$ cat config.mk
export PLATFORM = ihp-sg13g2
export DESIGN_NAME = instruction_fetch
export DESIGN_NICKNAME = d
export VERILOG_FILES = /design/src/rtl/instruction_fetch.sv
export SDC_FILE = /design/constraint.sdc
export NUM_CORES = 1
export LEC_CHECK = 0
export ABC_AREA = 1
export ABC_CLOCK_PERIOD_IN_PS = 2930
export BUFFER_PORTS_ARGS = -buffer_cell sg13g2_buf_2
export CORE_ASPECT_RATIO = 2
export CORE_UTILIZATION = 24
export DETAILED_ROUTE_END_ITERATION = 12
export SYNTH_ARGS = -nofsm -noshare
export SYNTH_HDL_FRONTEND = slang
export SYNTH_SLANG_ARGS = --single-unit
export TNS_END_PERCENT = 1
$ cat constraint.sdc
create_clock -name clk -period 2.93 [get_ports clk]
set_input_delay 0 -clock clk [delete_from_list [all_inputs] [get_ports clk]]
set_output_delay 0 -clock clk [all_outputs]
set_load 0.005 [all_outputs]
$ cat src/rtl/instruction_fetch.sv
// instruction_fetch: PC register and IF/ID pipeline register; IF_PERF_CNT_EN adds fetch/stall counters
module instruction_fetch #(
    parameter logic [31:0] RESET_PC  = 32'h0000_0000,
    parameter logic [31:0] NOP_INSTR = 32'h0000_0000
) (
    input  logic        clk,
    input  logic        rst_n,
`ifdef IF_PERF_CNT_EN
    output logic [31:0] fetch_cnt,
    output logic [31:0] stall_cnt,
`endif
    output logic [31:0] im_addr,
    input  logic [31:0] im_data,
    input  logic        stall,
    input  logic        flush,
    input  logic        pc_src,
    input  logic [31:0] pc_target,
    output logic [31:0] pc,
    output logic [31:0] ifid_instr,
    output logic [31:0] ifid_pc_plus4,
    output logic        ifid_valid
);
    logic [31:0] pc_plus4;
    assign pc_plus4 = pc + 32'd4;
    assign im_addr  = pc;
    always_ff @(posedge clk or negedge rst_n) begin
        if (!rst_n)
            pc <= RESET_PC;
        else if (pc_src)
            pc <= {pc_target[31:2], 2'b00};
        else if (!stall)
            pc <= pc_plus4;
    end
    // flush outranks stall so a killed slot never survives a hold
    always_ff @(posedge clk or negedge rst_n) begin
        if (!rst_n) begin
            ifid_instr    <= NOP_INSTR;
            ifid_pc_plus4 <= 32'd0;
            ifid_valid    <= 1'b0;
        end else if (flush) begin
            ifid_instr    <= NOP_INSTR;
            ifid_pc_plus4 <= 32'd0;
            ifid_valid    <= 1'b0;
        end else if (!stall) begin
            ifid_instr    <= im_data;
            ifid_pc_plus4 <= pc_plus4;
            ifid_valid    <= 1'b1;
        end
    end
`ifdef IF_PERF_CNT_EN
    always_ff @(posedge clk or negedge rst_n) begin
        if (!rst_n) begin
            fetch_cnt <= 32'd0;
            stall_cnt <= 32'd0;
        end else if (!flush) begin
            fetch_cnt <= stall ? fetch_cnt : fetch_cnt + 32'd1;
            stall_cnt <= stall ? stall_cnt + 32'd1 : stall_cnt;
        end
    end
`endif
endmodule

Yosys cells after proc, flatten, opt, wreduce, memory -nomap -nowiden

Cells that the tools add are included.

Output and inout bits: 129
Bits in registers: 97

$add $sub $neg: 1
Multiplexer cells: 7
Equality and inequality tests: 2

Operators with widths:

| cell                    | number |
|---|---|
| $mux W32                | 5 |
| $add A32 B3 Y32 const B | 1 |
| $ne A2 B1 Y1 const B    | 2 |
| $mux W1                 | 2 |

Logic depth before layout (Yosys ltp)

Gate-level depths: netlist of run 1.

Word-level depth: 3
Mapped depth: 14
Gate-level depth less buffers: 14

Least setup slack after synthesis of run 1

OpenSTA, ideal clock, no wires.

Path kind: register to register
Start point: reg pc[2] (netlist: im_addr[2])
End point: reg pc[31] (netlist: im_addr[31])
Data required time: 2.811 ns
Cell stages (with the launch flop): 15
Setup time: 0.119 ns
Clock period less this slack: 2.469 ns
Path slack: 0.461 ns
Arrival: 2.350 ns
Cell sequence: dfrbpq_1 nand3_1 nor3_2 nand4_1 nor3_2 nand4_1 nor3_2 nand4_1 nor3_2 nand4_1 nor3_2 nand3_1 nand2b_2 nand3_1 nand2_1

Cells in the longest elaborated chain, start to end: 3

Ends and longest elaborated chain:

| what                   | RTL line | RTL |
|---|---|---|
| start, declared        | 18       | `output logic [31:0] pc,` |
| start signal, assigned | 30       | `pc <= {pc_target[31:2], 2'b00};` |
| start signal, assigned | 32       | `pc <= pc_plus4;` |
| $add A32 B3 Y32        | 24       | `assign pc_plus4 = pc + 32'd4;` |
| $mux W32               | 31       | `else if (!stall)` |
| $mux W32               | 29       | `else if (pc_src)` |

Every way passes these cells. The select of a mux whose other input is x is not followed.
A chain may end at the register's enable or synchronous reset.

Final worst setup path of run 1

Start point: reg pc[3] (netlist: im_addr[3])
End point: reg ifid_pc_plus4[31]

Cells in the longest elaborated chain, start to end: 3

Ends and longest elaborated chain:

| what                 | RTL line | RTL |
|---|---|---|
| $add A32 B3 Y32      | 24       |  |
| $mux W32             | 44       | `end else if (!stall) begin` |
| $mux W32             | 40       | `end else if (flush) begin` |
| end signal, assigned | 46       | `ifid_pc_plus4 <= pc_plus4;` |
| end, declared        | 20       | `output logic [31:0] ifid_pc_plus4,` |

Every way passes these cells. The select of a mux whose other input is x is not followed.

==> results of run 1 <==
[worst reg2reg max path, delay by kind of cell (launching register included)]
family / cells / stage delay [ns]
and+or+nand+nor: 13 / 1.73
DFF: 1 / 0.25
buffers and inverters: 4 / 0.48
[cell type report]
type / instances / area share
Sequential cell: 94 / 0.4009
Timing Repair Buffer: 322 / 0.2875
Multi-Input combinational cell: 257 / 0.2096
Clock buffer: 17 / 0.06524
Inverter: 70 / 0.03318
Tie cell: 4 / 0.002528
Clock inverter: 2 / 0.0009479
[metal layers]
| metal | track usage | vias to the layer above | wire length (um) |
|---|---|---|---|
| Metal5 | 0 | - | 0 |
| Metal4 | 0 | 0 | 409 |
| Metal3 | 0.1003 | 62 | 10040 |
| Metal2 | 0.1526 | 1855 | 11180 |
| Metal1 | - | 2170 | - |
[how the worst max path moves through the flow]
stage	startpoint	endpoint	slack [ns]	depth (start not counted)
floorplan	im_addr[2]	im_addr[31]	0.46	14
global placement	im_addr[3]	im_addr[31]	0.13	14
detailed placement	im_addr[3]	ifid_pc_plus4[31]	-0.06	14
CTS	im_addr[3]	ifid_pc_plus4[31]	0.15	15
global route	im_addr[3]	ifid_pc_plus4[29]	0.06	18
finish	im_addr[3]	ifid_pc_plus4[31]	0.37	17
[through the flow]
step	setup slack, ns	util	cell area, sq um
after floorplan	0.4610	-	7836
after global placement	0.1284	0.2961	9540
after detailed placement	-0.05727	0.2961	9540
after CTS	0.1520	0.3544	11420
after global routing	0.06257	0.3565	11490
final	0.3684	0.3565	11490
[power groups by stage]
stage | Sequential [mW] | Combinational (mW) | Clock, mW
2_1_floorplan | 1.90 | 0.128 | 0
3_3_place_gp | 1.91 | 0.311 | 0
3_5_place_dp | 1.92 | 0.312 | 0
4_1_cts | 1.90 | 0.369 | 1.24
5_1_grt | 1.91 | 0.404 | 1.28
6_report | 1.90 | 0.365 | 1.21
[state kept, by name, indices dropped and copies added, names as in the netlist]
register / flops
ifid_valid: 1
im_addr: 30
ifid_pc_plus4: 31
ifid_instr: 32
[cell families after synthesis]
family | synth area share
AND/OR/NAND/NOR | 0.1198
buffers and inverters | 0.1017
other | 0.0009289
XOR/XNOR | 0.03901
AO/OA/AOI/OAI | 0.1492
flip-flops | 0.5894
[repair_timing]
item | 4_1_cts | 5_1_grt
setup buffers | 2 | 9
endpoints found under the hold margin | 66 | 0
pin swaps | 1 | 1
endpoints found under the setup margin | 4 | 11
hold buffers | 67 | 0
[synth_stat cells (all sizes together)]
| library cell | count |
|---|---|
| nand4 | 5 |
| a21o | 2 |
| buf | 57 |
| xor2 | 9 |
| tielo | 1 |
| nand2 | 78 |
| and2 | 1 |
| a21oi | 1 |
| nand3 | 7 |
| inv | 70 |
| nor2b | 11 |
| a22oi | 29 |
| o21ai | 90 |
| nor3 | 5 |
| nor2 | 4 |
| dfrbpq | 94 |
| xnor2 | 12 |
| nand2b | 3 |
==> reports/qor.yml, run 1 <==
clock_network:
  cts_root_buffer: "buf_8"
  clkTransAtPathRegs_ns: 0.03
  cts_inserted_buffers: 17
  clk_latency_ns: 0.30
  cts_tree: "done"
  cts_resized: 0
  clockBufferDepth: 2
  htree_num_levels: 4
  cts.sinks: 94
global_routing:
  grt_usage: 0.06206
  grt_pass1_vias: 4357
  grt_max_degree: 17
  grt_antenna_before_repair: 0
  grt_pass1_wl_um: 32080
  overflow: 0
sta:
  drv_slew: 0
  whs_ns: -0.0004879
  setup_violations: 0
  tns_ns: 0
  finalHoldViolations: 2
  final.period_utilization: 0.8743
  finClkSkew_ns: 0.004654
  rsz0062_at_grt: "no"
  min_period_ns: 2.562
  max_freq_mhz: 390.4
  drv_fanout: 1
  worst_slew_pin_slew_ns: 0.3968
  slew_headroom: 0.8417
setup_path:
  crit_family: "simple AND/OR/NAND/NOR gates"
  endpoint_kind: "register"
  cp-start-kind: "register"
  crit_type: "register to register"
  cp_max_fo: 6
  reg2reg_from: "im_addr[3]"
  crit_buf_inv: 4
  worstPathRequired_ns: 3.11
  crit-reg2reg-capture: "ifid_pc_plus4[31]"
  path_cells: "nand3_1 > nor3_2 > nand4_1 > buf_2 > nor3_2 > nand4_1 > nor3_2 > nand4_1 > buf_4 > nor3_2 > nand4_1 > buf_2 > nor3_2 > buf_1 > nand4_1 > nand3_1 > nand2_1"
  cp_slowest_stage_delay_ns: 0.25
  cpMaxStageDelayCell: "dfrbpq_1"
  r2r_slack_ns: 0.37
  ff2ff_path_depth: 17
  critical_path_arrival_ns: 2.74
outcome:
  violations: "hold timing, fanout limit"
  status: "finished with violations"
synthesis:
  synth_top_area_frac: 0.5894
  ys_seq_area_frac: 0.5894
  synthTopCellsByArea: "dfrbpq_1, o21ai_1, nand2_1"
  syn_area_per_cell_sq_um: 16.31
  ys_ff_latch: 94
  synth_area_sq_um: 7815
  synth.largest_area_cell: "dfrbpq_1"
  ys.warnings.count: 1
  syn_inst: 479
  synth.distinct_cells: 19
cells_and_area:
  fill_cells: 2071
  area_growth_pct: 46.97
  final_common_cell: "buf_2"
  stdcell_count: 766
  ff_latch_area_sq_um: 4605
  nets: 835
  most-common-layout-cells: "buf_2, dfrbpq_1, o21ai_1"
  drive_gt1_frac: 0.2833
  diodes: 0
  multi_input_area_sq_um: 2408
route:
  ant_nets: 0
  wl_um: 21630
  viasPerCell: 5.336
  dr.first_iter.drc_count: 159
  wire_per_inst_um: 28.24
  vias: 4087
  drc: 0
  first_pass_iters: 4
pwr:
  p_total_mw: 3.480
  peakVddDrop_uv: 2486
  pwr-share-comb: 0.105
  swShare: 0.1782
  netSwitchingPower_mw: 0.6199
  power_density_nw_per_um2: 303.0
  seqPwrFrac: 0.547
  p_clk_frac: 0.348
  leakage_nw: 1377
  p_int_mw: 2.858
floorplanning:
  die_w_um: 162.6
  num_rows: 67
  dieArea_sq_um: 47180
  taps: 0
  dieHeight_um: 290.2
  start_util: 0.2426
  core_area_sq_um: 32210
  num_io_pins: 198
run:
  drv_cap: 0
place:
  dp.cells: 669
  portBuffers: 191
  dpl.hpwl_um: 16720
  place_congestion: 0.5727
min_path:
  hold_path_class: "input port to asynchronous set/reset pin"
(Power assumes the default switching activity.)
==> inputs of run 2 (changes only) <==
--- a/config.mk
+++ b/config.mk
@@ -7,10 +7,10 @@
 export LEC_CHECK = 0
 export ABC_AREA = 1
 export ABC_CLOCK_PERIOD_IN_PS = 2930
-export BUFFER_PORTS_ARGS = -buffer_cell sg13g2_buf_2
 export CORE_ASPECT_RATIO = 2
 export CORE_UTILIZATION = 24
 export DETAILED_ROUTE_END_ITERATION = 12
+export DONT_BUFFER_PORTS = 1
 export SYNTH_ARGS = -nofsm -noshare
 export SYNTH_HDL_FRONTEND = slang
 export SYNTH_SLANG_ARGS = --single-unit
==> run 2 against run 1 <==
Net effect:
- the flow finishes with violations (fanout limit)
- cell count is 22% lower
- total power shrank 1.8%
- global-route usage down 0.35 points
- combinational power down 27%
- non-clock buffer count down 170
- sequential power is essentially flat
- setup slack lost 0.034 ns
- routed wire length shrank 2.1%
==> reports/qor.yml, run 2 (synthesis gave the netlist of run 1 again) <==
floorplanning:
  num_rows: 67  # unchanged
  dieArea_sq_um: 47180  # unchanged
  start_util: 0.2426  # unchanged
  dieHeight_um: 290.2  # unchanged
  taps: 0  # unchanged
  core_area_sq_um: 32210  # unchanged
  die_w_um: 162.6  # unchanged
  num_io_pins: 198  # unchanged
route:
  wire_per_inst_um: 35.55  # was 28.24 um
  dr.first_iter.drc_count: 264  # was 159
  wl_um: 21190  # was 21630 um
  viasPerCell: 6.139  # was 5.336
  wl_metal3_um: 10030  # was 10040 um
  first_pass_iters: 4  # unchanged
  routed-wl-metal4_um: 625  # was 409 um
  drc: 0  # unchanged
  vias: 3659  # was 4087
  ant_nets: 0  # unchanged
  metal2_length_um: 10540  # was 11180 um
setup_path:
  crit_buf_inv: 1  # was 4
  cp_max_fo: 6  # unchanged
  cpMaxStageDelayCell: "nand4_1"  # was dfrbpq_1
  crit_family: "simple AND/OR/NAND/NOR gates"  # unchanged
  cp-start-kind: "register"  # unchanged
  cp_slowest_stage_delay_ns: 0.25  # about the same
  path_cells: "nand3_1 > nor3_2 > nand4_1 > nor3_2 > nand4_1 > nor3_2 > nand4_1 > nor3_2 > nand4_1 > nor3_2 > buf_2 > nand2_1 > xnor2_1 > o21ai_1"  # was nand3_1 > nor3_2 > nand4_1 > buf_2 > nor3_2 > nand4_1 > nor3_2 > nand4_1 > buf_4 > nor3_2 > nand4_1 > buf_2 > nor3_2 > buf_1 > nand4_1 > nand3_1 > nand2_1
  crit_type: "register to register"  # unchanged
  crit_path_start: "im_addr[4]"  # was im_addr[3]
  reg2reg_from: "im_addr[4]"  # was im_addr[3]
  worstPathRequired_ns: 3.10  # was 3.11 ns
  path_common_cell: "nor3_2"
  critical_path_arrival_ns: 2.77  # was 2.74 ns
  endpoint_kind: "register"  # unchanged
place:
  dpl.hpwl_um: 14160  # was 16720 um
  portBuffers: 0  # was 191
  place_congestion: 0.5416  # was 0.5727
  place_area_sq_um: 7664  # was 9540 sq um
  dp.cells: 458  # was 669
global_routing:
  grt_antenna_before_repair: 0  # unchanged
  grt_max_degree: 95  # was 17
  grt_pass1_vias: 3741  # was 4357
  overflow: 0  # unchanged
  grt_pass1_wl_um: 29940  # was 32080 um
  grt_usage: 0.05855  # was 0.06206
sta:
  tns_ns: 0  # unchanged
  worst_slew_pin_slew_ns: 0.3485  # was 0.3968 ns
  drv_fanout: 1  # unchanged
  setup_violations: 0  # unchanged
  slew_headroom: 0.8610  # was 0.8417
  finClkSkew_ns: 0.007914  # was 0.004654 ns
  final.period_utilization: 0.8858  # was 0.8743
  drv_slew: 0  # unchanged
  finalHoldViolations: 0  # was 2
  min_period_ns: 2.595  # was 2.562 ns
  rsz0062_at_grt: "no"  # unchanged
  max_freq_mhz: 385.3  # was 390.4 MHz
cells_and_area:
  largest_reg_flops: 32  # unchanged
  most-common-layout-cells: "dlygate4sd3_1, dfrbpq_1, o21ai_1"  # was buf_2, dfrbpq_1, o21ai_1
  area_growth_pct: 30.51  # was 46.97%
  fill_cells: 2039  # was 2071
  final_common_cell: "dlygate4sd3_1"  # was buf_2
  stdcell_count: 596  # was 766
  drive_gt1_frac: 0.04362  # was 0.2833
  top_register: "ifid_instr"  # unchanged
  nets: 665  # was 835
  diodes: 0  # unchanged
  fin_area_sq_um: 10200  # was 11490 sq um
clock_network:
  clkTransAtPathRegs_ns: 0.03  # about the same
  htree_num_levels: 4  # unchanged
  cts_root_buffer: "buf_8"  # unchanged
  cts_tree: "done"  # unchanged
  clk_latency_ns: 0.30  # about the same
  cts.sinks: 94  # unchanged
  cts_inserted_buffers: 17  # unchanged
  clockBufferDepth: 2  # unchanged
pwr:
  peakVddDrop_uv: 4477  # was 2486 uV
  p_total_mw: 3.418  # was 3.480 mW
  leakage_nw: 1459  # was 1377 nW
  power_density_nw_per_um2: 335.1  # was 303.0 nW/um^2
outcome:
  status: "finished with violations"  # unchanged
  violations: "fanout limit"  # was hold timing, fanout limit
min_path:
  hold_path_class: "input port to register"  # was input port to asynchronous set/reset pin
  hp-start: "flush"
run:
  drv_cap: 0  # unchanged
run 2: cell types whose count changed in the layout (fill, tap and decap cells not counted), sizes merged:
cell,delta
buf,-203
dlygate4sd3,+33
run 2: area by class of cell:
class	instances	area [sq um]	area share
tie cells	4	29.03	0.002846
repair buffers	152	2014	0.1975
clock inverters	2	10.89	0.001067
clock buffers	17	749.3	0.07347
inverters	70	381.0	0.03736
flip-flops and latches	94	4607	0.4517
multi-input cells	257	2408	0.2361
run 2: final timing paths:
path                                endpoint  slack (ns)  cells after the start
min reg2reg                    ifid_instr[5]        0.30                      2
max reg2reg                      im_addr[28]        0.33                     14
max                              im_addr[28]        0.33                     14
min                           ifid_instr[31]         0.1                      4
min in group asynchronous      ifid_instr[6]        0.43                      2
max in group asynchronous  ifid_pc_plus4[11]        1.94                      4
run 2: report_power, final:
group          switching, mW  total (mW)  internal (mW)
logic                  0.125       0.268          0.143
clock network          0.409        1.23          0.820
registers             0.0756        1.92           1.84
run 2: per-layer routing:
layer   vias to the layer above  GRT usage  share of wire
Metal1                     1823          -              -
Metal4                        0  0.0002834          0.029
Metal5                        -          0              0
Metal3                       99    0.09396           0.47
Metal2                     1737     0.1445           0.50
run 2: what timing repair did:
| item | 4_1_cts | 5_1_grt |
|---|---|---|
| setup endpoints to repair | 0 | 10 |
| endpoints found under the hold margin | 162 | 0 |
| gates resized for setup | 0 | 1 |
| hold buffers | 100 | 0 |
| setup buffers | 0 | 3 |
run 2: through the flow:
| step | util | setup slack [ns] | hold WS, ns |
|---|---|---|---|
| 6_report | 0.3166 | 0.3346 | 0.09882 |
| 5_1_grt | 0.3166 | 0.00008682 | 0.1249 |
| 4_1_cts | 0.3122 | 0.1480 | 0.08064 |
| 3_5_place_dp | 0.2379 | 0.1575 | 0.1132 |
| 3_3_place_gp | 0.2379 | 0.2954 | 0.1120 |
| 2_1_floorplan | - | 0.4610 | 0.09701 |
run 2: worst register-to-register path, stage delays in order (launching register included):
cell	delay (ns)
dfrbpq_2	0.21
nand3_1	0.14
nor3_2	0.13
nand4_1	0.24
nor3_2	0.13
nand4_1	0.22
nor3_2	0.12
nand4_1	0.24
nor3_2	0.15
nand4_1	0.25
nor3_2	0.23
buf_2	0.15
nand2_1	0.06
xnor2_1	0.11
o21ai_1	0.08
